$ cat config.mk
export PLATFORM = asap7
export DESIGN_NAME = seq_detector_display
export DESIGN_NICKNAME = d
export VERILOG_FILES = /design/src/rtl/seq_detector_display.sv
export SDC_FILE = /design/constraint.sdc
export NUM_CORES = 1
export LEC_CHECK = 0
export ABC_AREA = 1
export BUFFER_PORTS_ARGS = -buffer_cell BUFx2_ASAP7_75t_R
export CAP_MARGIN = 30
export CORE_UTILIZATION = 53
export CORNER = TC
export CTS_CLUSTER_DIAMETER = 5
export DETAILED_ROUTE_END_ITERATION = 10
export PLACE_DENSITY = 0.74
export SLEW_MARGIN = 0
export SYNTH_ARGS = -nofsm -noshare
export SYNTH_HDL_FRONTEND = slang
export SYNTH_SLANG_ARGS = --single-unit
$ cat constraint.sdc
# times in ps, capacitances in fF
create_clock -name clk -period 480 [get_ports clk]
set_clock_uncertainty 10 [all_clocks]
set_input_delay 24 -clock clk [delete_from_list [all_inputs] [get_ports clk]]
set_output_delay 24 -clock clk [all_outputs]
set_load 5 [all_outputs]
$ cat src/rtl/seq_detector_display.sv
// seq_detector_display: serial pattern detector with a BCD match counter and a
// multiplexed four-digit seven-segment driver, all on one clock.
module seq_detector_display #(
  parameter int                 SEQ_LEN  = 4,
  parameter logic [SEQ_LEN-1:0] PATTERN  = 4'b1011,
  parameter bit                 OVERLAP  = 1'b1,
  parameter int                 SCAN_DIV = 100000
) (
  input  logic        clk,
  input  logic        rst,
  input  logic        din,
  input  logic        din_valid,
  input  logic        clr_cnt,
  output logic        match,
  output logic [15:0] match_count,
  output logic [6:0]  seven_seg,
  output logic [3:0]  seven_enable
);

  localparam int                FILL_W    = $clog2(SEQ_LEN + 1);
  localparam logic [FILL_W-1:0] FILL_FULL = FILL_W'(SEQ_LEN);
  localparam int                SCAN_W    = $clog2(SCAN_DIV);
  localparam logic [SCAN_W-1:0] SCAN_LAST = SCAN_W'(SCAN_DIV - 1);

  // BCD increment of the four-digit count; 9999 wraps to 0000.
  function automatic logic [15:0] bcd_inc(input logic [15:0] value);
    logic [15:0] result;
    logic        carry;
    result = value;
    carry  = 1'b1;
    for (int i = 0; i < 4; i++) begin
      if (carry) begin
        if (value[4*i +: 4] == 4'd9) begin
          result[4*i +: 4] = 4'd0;
        end else begin
          result[4*i +: 4] = value[4*i +: 4] + 4'd1;
          carry            = 1'b0;
        end
      end
    end
    return result;
  endfunction

  // Active-low segment pattern {G..A}; non-BCD nibbles blank the digit.
  function automatic logic [6:0] seg_decode(input logic [3:0] nibble);
    logic [6:0] seg;
    case (nibble)
      4'd0:    seg = 7'b1000000;
      4'd1:    seg = 7'b1111001;
      4'd2:    seg = 7'b0100100;
      4'd3:    seg = 7'b0110000;
      4'd4:    seg = 7'b0011001;
      4'd5:    seg = 7'b0010010;
      4'd6:    seg = 7'b0000010;
      4'd7:    seg = 7'b1111000;
      4'd8:    seg = 7'b0000000;
      4'd9:    seg = 7'b0010000;
      default: seg = 7'b1111111;
    endcase
    return seg;
  endfunction

  logic [SEQ_LEN-1:0] history;
  logic [FILL_W-1:0]  fill;
  logic [SEQ_LEN:0]   shifted;
  logic [SEQ_LEN-1:0] history_next;
  logic [FILL_W-1:0]  fill_next;
  logic               hit;

  logic [SCAN_W-1:0]  scan_cnt;
  logic [1:0]         digit;
  logic [1:0]         digit_next;

  // Next history/fill for an accepted bit and whether it completes the pattern.
  always_comb begin
    shifted      = {history, din};
    history_next = shifted[SEQ_LEN-1:0];
    fill_next    = (fill == FILL_FULL) ? fill : fill + FILL_W'(1);
    hit          = (history_next == PATTERN) && (fill_next == FILL_FULL);
    digit_next   = digit + 2'd1;
  end

  // Detector: shift in accepted bits, pulse match, restart fill when non-overlapping.
  always_ff @(posedge clk or negedge rst) begin
    if (!rst) begin
      history <= '0;
      fill    <= '0;
      match   <= 1'b0;
    end else if (din_valid) begin
      history <= history_next;
      fill    <= (hit && !OVERLAP) ? '0 : fill_next;
      match   <= hit;
    end else begin
      match   <= 1'b0;
    end
  end

  // Match counter: clear has priority over the increment from a match pulse.
  always_ff @(posedge clk or negedge rst) begin
    if (!rst) begin
      match_count <= 16'h0000;
    end else if (clr_cnt) begin
      match_count <= 16'h0000;
    end else if (match) begin
      match_count <= bcd_inc(match_count);
    end
  end

  // Display scan: enable and segments advance together on the terminal count.
  always_ff @(posedge clk or negedge rst) begin
    if (!rst) begin
      scan_cnt     <= '0;
      digit        <= 2'd0;
      seven_enable <= 4'b1110;
      seven_seg    <= 7'b1000000;
    end else if (scan_cnt == SCAN_LAST) begin
      scan_cnt     <= '0;
      digit        <= digit_next;
      seven_enable <= ~(4'b0001 << digit_next);
      seven_seg    <= seg_decode(match_count[{digit_next, 2'b00} +: 4]);
    end else begin
      scan_cnt     <= scan_cnt + SCAN_W'(1);
    end
  end

endmodule

==> metrics.md, run 1 <==
| Metric | Value |
|---|---|
| Post-synthesis sequential area ratio | `40.4%` |
| FF/Latch Area | `20.1 um^2` |
| Placement Cell Area | `55.2 um^2` |
| Area occupied by multi-input gates | `25.5 um^2` |
| Post-synth cell types | `34` |
| NetSw | `0.0985 mW` |
| Clk pwr share | `24.6%` |
| Die Area | `137 um^2` |
| Final setup fails | `0` |
| Post-synthesis register bit count | `53` |
| Pwr Density | `4250 nW/um^2` |
| CTS tree | `built` |
| Fin area | `56.7 um^2` |
| Worst reg-to-reg path cell count | `9` |
| Worst-Margin Slew | `125 ps` |
| Worst-Skew Late Latency | `59 ps` |
| Gpl congestion | `0.548` |
| Post-synthesis compound-gate area fraction | `12.0%` |
| WHS Path Cells | `4` |
| Die extent in x | `11.7 um` |
| Largest net degree at the start of global routing | `27` |
| Final Non-Filler Cells | `521` |
| WL M3 | `401 um` |
| Hold path start | `din_valid` |
| Crit path DAT | `351 ps` |
| Routed Antenna Nets | `0` |
| Via count | `3299` |
| Seq pwr share | `42.1%` |
| Vias in the first global route | `2989` |
| Critical-path cell list | `BUFx3 -> INVx3 -> NOR2x1 -> AOI22x1 -> NAND2x2 -> NOR2x2 -> NOR2x2 -> NOR2x2 -> AOI22x1` |
| Total grt overflow | `0` |
| Synth Instances | `356` |
| Gate power share | `33.3%` |
| CTS resizes | `0` |
| Ratio of cells with drive above 1 in the final layout | `27.3%` |
| Final #Nets | `456` |
| Slew Limit Fails | `0` |
| Tightest Hold Check Type | `in2reg` |
| GRT Total Usage | `7.97%` |
| Core ar. | `90.8 um^2` |
| CTS root buffer | `BUFx2` |
| Hold_buf cts | `12` |
| CTS Buf Count | `5` |
| Routed wl M4 | `79 um` |
| RR Startpoint | `digit[1]$_DFFE_PN0P_` |
| Setup Fix Bufs, Post-CTS | `0` |
| Slowest CP cell | `DFFASRHQNx1` |
| Minimum hold slack | `4.00 ps` |
| Die Ht | `11.7 um` |
| Antenna fix cells | `0` |
| Crit. End Element | `register` |
| RSZ-0062 raised after global routing | `false` |
| Worst r2r dst | `seven_seg[1]$_DFFE_PN0P_` |
| Initial DRT Pass Iterations | `3` |
| Combinational family with the most area after synthesis | `simple AND/OR/NAND/NOR gates` |
| Post-Place Cells | `502` |
| Outcome | `complete, no violations` |
| CTS max path bufs | `2` |
| Final WS setup | `159 ps` |
| Post-synthesis xor/xnor area fraction | `5.86%` |
| Leak | `41.5 nW` |
| WL M2 | `353 um` |
| Top routing layer used | `M5` |
| DP Wirelength | `663 um` |
| Crit Path Category | `reg2reg` |
| H-tree depth | `2` |
| Final hold vios | `0` |
| Via density per instance | `6.33` |
| Post-DR wirelength/cell | `1.64 um` |
| Required time worst endpoint | `510 ps` |
| Post-place setup slack | `162 ps` |
| CP Launch Type | `register` |
| Most common cell on crit path | `NOR2x2` |
| IO Pins | `33` |
| Highest clock rate | `3110 MHz` |
| Drt initial violations | `91` |
| First-pass GRT wire length | `1.43 mm` |
| Maximum vdd drop | `1.89 mV` |
| Final period util | `67.0%` |
| Area delta synth->final | `13.9%` |
| Min-Delay Endpoint | `fill[2]$_DFFE_PN0P_` |
| Simple-gate share of the synthesized area | `33.5%` |
| Fin crit period | `321 ps` |
| Sink Count | `53` |
| Slowest stage delay, CP | `63 ps` |
| Starting Density | `54.8%` |
| Adder-cell area share of the yosys netlist | `0%` |
| Flop2flop setup slack | `159 ps` |
| Int Pwr | `0.142 mW` |
| Max_cap viols | `0` |
| Post-synthesis cell area | `49.8 um^2` |
| Sw Ratio | `40.9%` |
| Core Rows | `35` |
| Worst-path fanout max | `12` |
| Clk pin slew, worst setup/hold paths | `46 ps` |
| Input/output buffers | `32` |
| Syn. warnings | `1` |
| Setup TNS | `0 ps` |
| Final wirelength | `855 um` |
| Slew HR | `60.9%` |
| Fillers | `524` |
| Avg Inst Size Synth | `0.140 um^2` |
| DRC | `0` |
-- cells in the final DEF (no fill, tap or decap), types with 2 or more instances in the layout --
cell type,synthesis,final
DFFASRHQNx1,53,53
TIEHIx1,1,53
BUFx2,2,49
INVx1,44,44
NOR2x1,41,41
NAND2x1,30,30
AND3x1,25,25
AO21x1,23,23
AND2x2,16,16
NOR2x2,14,14
XOR2x2,14,14
OAI21x1,11,11
INVx2,9,9
AOI21x1,9,9
AND4x1,8,8
NOR3x1,8,8
NAND2x2,7,7
NAND3x1,6,6
AOI22x1,4,4
OA21x2,3,3
AND5x1,3,3
OR4x1,3,3
BUFx3,5,3
XNOR2x2,2,2
AO22x1,2,2
INVx3,2,2
AO32x1,2,2
-- power by group through the flow --
stage | Sequential, mW | Clock, mW | Combinational [mW]
floorplan | 0.102 | 0 | 0.0677
global placement | 0.104 | 0 | 0.0766
detailed placement | 0.105 | 0 | 0.0774
CTS | 0.101 | 0.0604 | 0.0805
global route | 0.102 | 0.0637 | 0.0839
finish | 0.101 | 0.0593 | 0.0801
-- registers in the layout, summed over array words and instances (netlist names) --
register      cells
seven_enable      4
scan_cnt         17
match_count      16
seven_seg         7
fill              3
digit             2
history           3
match             1
-- worst max path at each step --
stage | start | slack (ps) | to
4_1_cts | digit[1]$_DFFE_PN0P_ | 161 | seven_seg[1]$_DFFE_PN0P_
3_5_place_dp | digit[0]$_DFFE_PN0P_ | 162 | seven_seg[1]$_DFFE_PN0P_
6_report | digit[1]$_DFFE_PN0P_ | 159 | seven_seg[1]$_DFFE_PN0P_
5_1_grt | digit[1]$_DFFE_PN0P_ | 147 | seven_seg[2]$_DFFE_PN0P_
2_1_floorplan | match_count[4]$_DFFE_PN0P_ | 194 | match_count[15]$_DFFE_PN0P_
3_3_place_gp | scan_cnt[0]$_DFF_PN0_ | 167 | seven_seg[2]$_DFFE_PN0P_
-- Yosys cell counts --
library cell	instances	area [um^2]
NAND2x2	7	1.02
NAND2x1	30	2.62
AO21x2	1	0.102
NOR2x2	14	2.04
XOR2x1	1	0.175
AOI21x1	9	1.05
AO32x1	2	0.233
NOR2x1	41	3.59
NOR3x1	8	1.28
XOR2x2	14	2.25
AOI22x1	4	0.583
AND2x2	16	1.40
AND4x1	8	0.816
OA211x2	1	0.117
DFFASRHQNx1	53	20.1
AO22x1	2	0.262
BUFx12f	3	0.787
BUFx6f	1	0.146
XNOR2x2	2	0.321
INVx3	2	0.146
AND3x1	25	2.19
INVx1	44	1.92
OAI21x1	11	1.28
OR3x1	1	0.0875
OR4x1	3	0.306
TIEHIx1	1	0.0437
BUFx3	5	0.437
NAND3x1	6	0.962
AO21x1	23	2.01
AND5x1	3	0.350
OA21x2	3	0.306
BUFx2	2	0.146
XNOR2x1	1	0.175
INVx2	9	0.525
-- critical path: cells and delay by family (launching register included) --
kind,cells,cell delay (ps)
DFF,1,63
buffers and inverters,2,65
and+or+nand+nor,5,117
AOI/OAI and AO/OA,2,43
-- per-stage QoR --
| step | utilization, % | power (mW) |
|---|---|---|
| 2_1_floorplan | - | 0.170 |
| 3_3_place_gp | 60.7 | 0.181 |
| 3_5_place_dp | 60.7 | 0.182 |
| 4_1_cts | 62.4 | 0.242 |
| 5_1_grt | 62.4 | 0.250 |
| 6_report | 62.4 | 0.241 |
-- layout make-up --
type / instances / area share [%]
well taps: 70 / 3.60
clock buffers: 6 / 0.952
flip-flops and latches: 53 / 35.5
inverters: 55 / 4.58
clock inverters: 1 / 0.154
tie cells: 53 / 4.09
repair buffers: 47 / 6.12
multi-input cells: 236 / 45.0
-- kinds of logic (layout without fill, tap and decap cells) --
| group | after synthesis | in the layout |
|---|---|---|
| simple gates | 162 | 162 |
| other cells | 1 | 53 |
| compound gates | 56 | 56 |
| buf+inv | 66 | 109 |
| xor+xnor | 18 | 18 |
| flops | 53 | 53 |
-- metal layers --
layer,track usage (%),vias up
M6,0,0
M2,20.2,1837
M3,15.2,169
M5,1.86,0
M4,1.88,23
M7,0,-
M1,-,1270
Power figures use the tool's default switching activity.
==> run 2, diff against run 1 <==
==> constraint.sdc (replaced) <==
# times in ps, capacitances in fF
create_clock -name clk -period 315 [get_ports clk]
set_clock_uncertainty 10 [all_clocks]
set_input_delay 15.75 -clock clk [delete_from_list [all_inputs] [get_ports clk]]
set_output_delay 15.75 -clock clk [all_outputs]
set_load 5 [all_outputs]
==> run 2 against run 1 <==
Compared with the run above:
- critical endpoint is now seven_seg[2]$_DFFE_PN0P_
- power is 51% higher
- non-clock buffer count rose by 12
- maximum frequency is 5.1% higher
- sequential power rose by 51%
- die area unchanged
- via count down 0.85%
==> metrics.md, run 2 (synthesized netlist as in run 1, its figures left out) <==
| Metric | Value |
|---|---|
| Outcome | `complete, no violations` |
| Post-DR wirelength/cell | `1.61 um (-1.9%)` |
| Slew Limit Fails | `0 (unchanged)` |
| Leak | `43.8 nW (+5.7%)` |
| Maximum vdd drop | `2.36 mV (+25%)` |
| Flop2flop setup slack | `9 ps (-149 ps)` |
| Gpl congestion | `0.568 (+3.6%)` |
| Via density per instance | `6.13 (-3.3%)` |
| RSZ-0062 raised after global routing | `false` |
| Ratio of cells with drive above 1 in the final layout | `29.3% (+2.0 points)` |
| Required time worst endpoint | `343 ps (-167 ps)` |
| Largest net degree at the start of global routing | `32 (+19%)` |
| Slew HR | `56.5% (-4.4 points)` |
| Post-Place Cells | `511 (+1.8%)` |
| Most common cell after layout, fill and taps aside | `BUFx2` |
| Setup TNS | `0 ps (unchanged)` |
| CP Launch Type | `register` |
| Worst-Skew Late Latency | `58 ps (about the same)` |
| Die Area | `137 um^2 (unchanged)` |
| Vias in the first global route | `3127 (+4.6%)` |
| Fillers | `517 (-1.3%)` |
| Max FFs per register | `17 (unchanged)` |
| Starting Density | `54.8% (unchanged)` |
| Largest regs | `scan_cnt: 17 flops, match_count: 16 flops, seven_seg: 7 flops` |
| Drt initial violations | `57 (-37%)` |
| Fin area | `57.8 um^2 (+2.0%)` |
| Crit Path Category | `reg2reg` |
| Crit path DAT | `334 ps (-17 ps)` |
| CTS root buffer | `BUFx2` |
| Input/output buffers | `32 (unchanged)` |
| Final #Nets | `468 (+2.6%)` |
| GRT Total Usage | `8.14% (+0.17 points)` |
| Worst r2r dst | `seven_seg[2]$_DFFE_PN0P_` |
| Top reg by flops | `scan_cnt` |
| Final wirelength | `860 um (+0.58%)` |
| Worst reg-to-reg path cell count | `9 (unchanged)` |
| IO Pins | `33 (unchanged)` |
| Sink Count | `53 (unchanged)` |
| Via count | `3271 (-0.85%)` |
| Clk pin slew, worst setup/hold paths | `46 ps (about the same)` |
| Post-place setup slack | `15.9 ps (-146 ps)` |
| Fin crit period | `306 ps (-15.7 ps)` |
| Final Non-Filler Cells | `534 (+2.5%)` |
| Final period util | `97.0% (+30 points)` |
| Most frequent cells in the layout | `BUFx2 (54), DFFASRHQNx1 (53), TIEHIx1 (53)` |
| CTS max path bufs | `2 (unchanged)` |
| Worst-Margin Slew | `139 ps (+14.2 ps)` |
| Area delta synth->final | `16.2%` |
| Placement Cell Area | `56.1 um^2 (+1.7%)` |
| CP startpoint | `digit[1]$_DFFE_PN0P_` |
| Pwr Density | `6310 nW/um^2 (+48%)` |
| Final WS setup | `9.31 ps (-149 ps)` |
| Minimum hold slack | `3.45 ps (-0.548 ps)` |
| Crit. End Element | `register` |
| CTS tree | `built` |
| Initial DRT Pass Iterations | `4 (+1)` |
| Final setup fails | `0 (unchanged)` |
| Routed Antenna Nets | `0 (unchanged)` |
| Final hold vios | `0 (unchanged)` |
| CTS Buf Count | `5 (unchanged)` |
| Fin util | `63.7% (+1.3 points)` |
| Antenna fix cells | `0 (unchanged)` |
| Max_cap viols | `0 (unchanged)` |
| DP Wirelength | `674 um (+1.7%)` |
| Worst-path fanout max | `12 (unchanged)` |
| Highest clock rate | `3270 MHz (+5.1%)` |
| First-pass GRT wire length | `1.46 mm (+1.7%)` |
| H-tree depth | `2 (unchanged)` |
| DRC | `0 (unchanged)` |
| Core Rows | `35 (unchanged)` |
| Core ar. | `90.8 um^2 (unchanged)` |
| Die Ht | `11.7 um (unchanged)` |
| Power, Total | `0.365 mW (+51%)` |
| Tightest Hold Check Type | `in2async` |
| RR Startpoint | `digit[1]$_DFFE_PN0P_` |
| Total grt overflow | `0 (unchanged)` |
| Die extent in x | `11.7 um (unchanged)` |
-- run 2: report_power, final --
group	switching [mW]	total [mW]	internal (mW)
Clock	0.0614	0.0855	0.0241
Combinational	0.0747	0.126	0.0513
Sequential	0.0140	0.153	0.139
-- run 2: cell type report --
type	instances	area (um^2)	area share [%]
Tie cell	53	2.32	4.01
Inverter	55	2.60	4.49
Timing Repair Buffer	59	4.65	8.04
Clock buffer	7	0.510	0.883
Sequential cell	53	20.1	34.7
Tap cell	70	2.04	3.53
Multi-Input combinational cell	236	25.5	44.2
Clock inverter	1	0.0875	0.151
-- run 2: per-layer routing --
| layer | global-route usage [%] | vias up | wire length [um] |
|---|---|---|---|
| M4 | 1.65 | 24 | 74 |
| M1 | - | 1297 | - |
| M7 | 0 | - | 0 |
| M6 | 0 | 0 | 0 |
| M3 | 16.4 | 177 | 418 |
| M5 | 1.80 | 0 | 20 |
| M2 | 19.9 | 1773 | 346 |
-- run 2: worst max path at each step --
| stage | to | slack (ps) | cells after the start |
|---|---|---|---|
| after CTS | seven_seg[2]$_DFFE_PN0P_ | 12 | 9 |
| after floorplan | match_count[15]$_DFFE_PN0P_ | 29 | 7 |
| after detailed placement | seven_seg[2]$_DFFE_PN0P_ | 16 | 9 |
| final | seven_seg[2]$_DFFE_PN0P_ | 9 | 9 |
| after global placement | seven_seg[2]$_DFFE_PN0P_ | 22 | 9 |
| after global routing | seven_seg[2]$_DFFE_PN0P_ | 1 | 9 |
-- run 2: repair_timing --
item                                   in CTS  in global routing
hold buffers                               15                  0
setup buffers                               0                  0
endpoints found under the hold margin      45                  0
resized for setup                           0                  0
-- run 2: critical path, stage by stage (launching register included) --
cell and delay, ps:
DFFASRHQNx1 67, BUFx6f 30, INVx3 19, NOR2x1 26
AOI22x1 19, NAND2x2 30, NOR2x2 25, NOR2x2 16
NOR2x2 20, AOI22x1 20
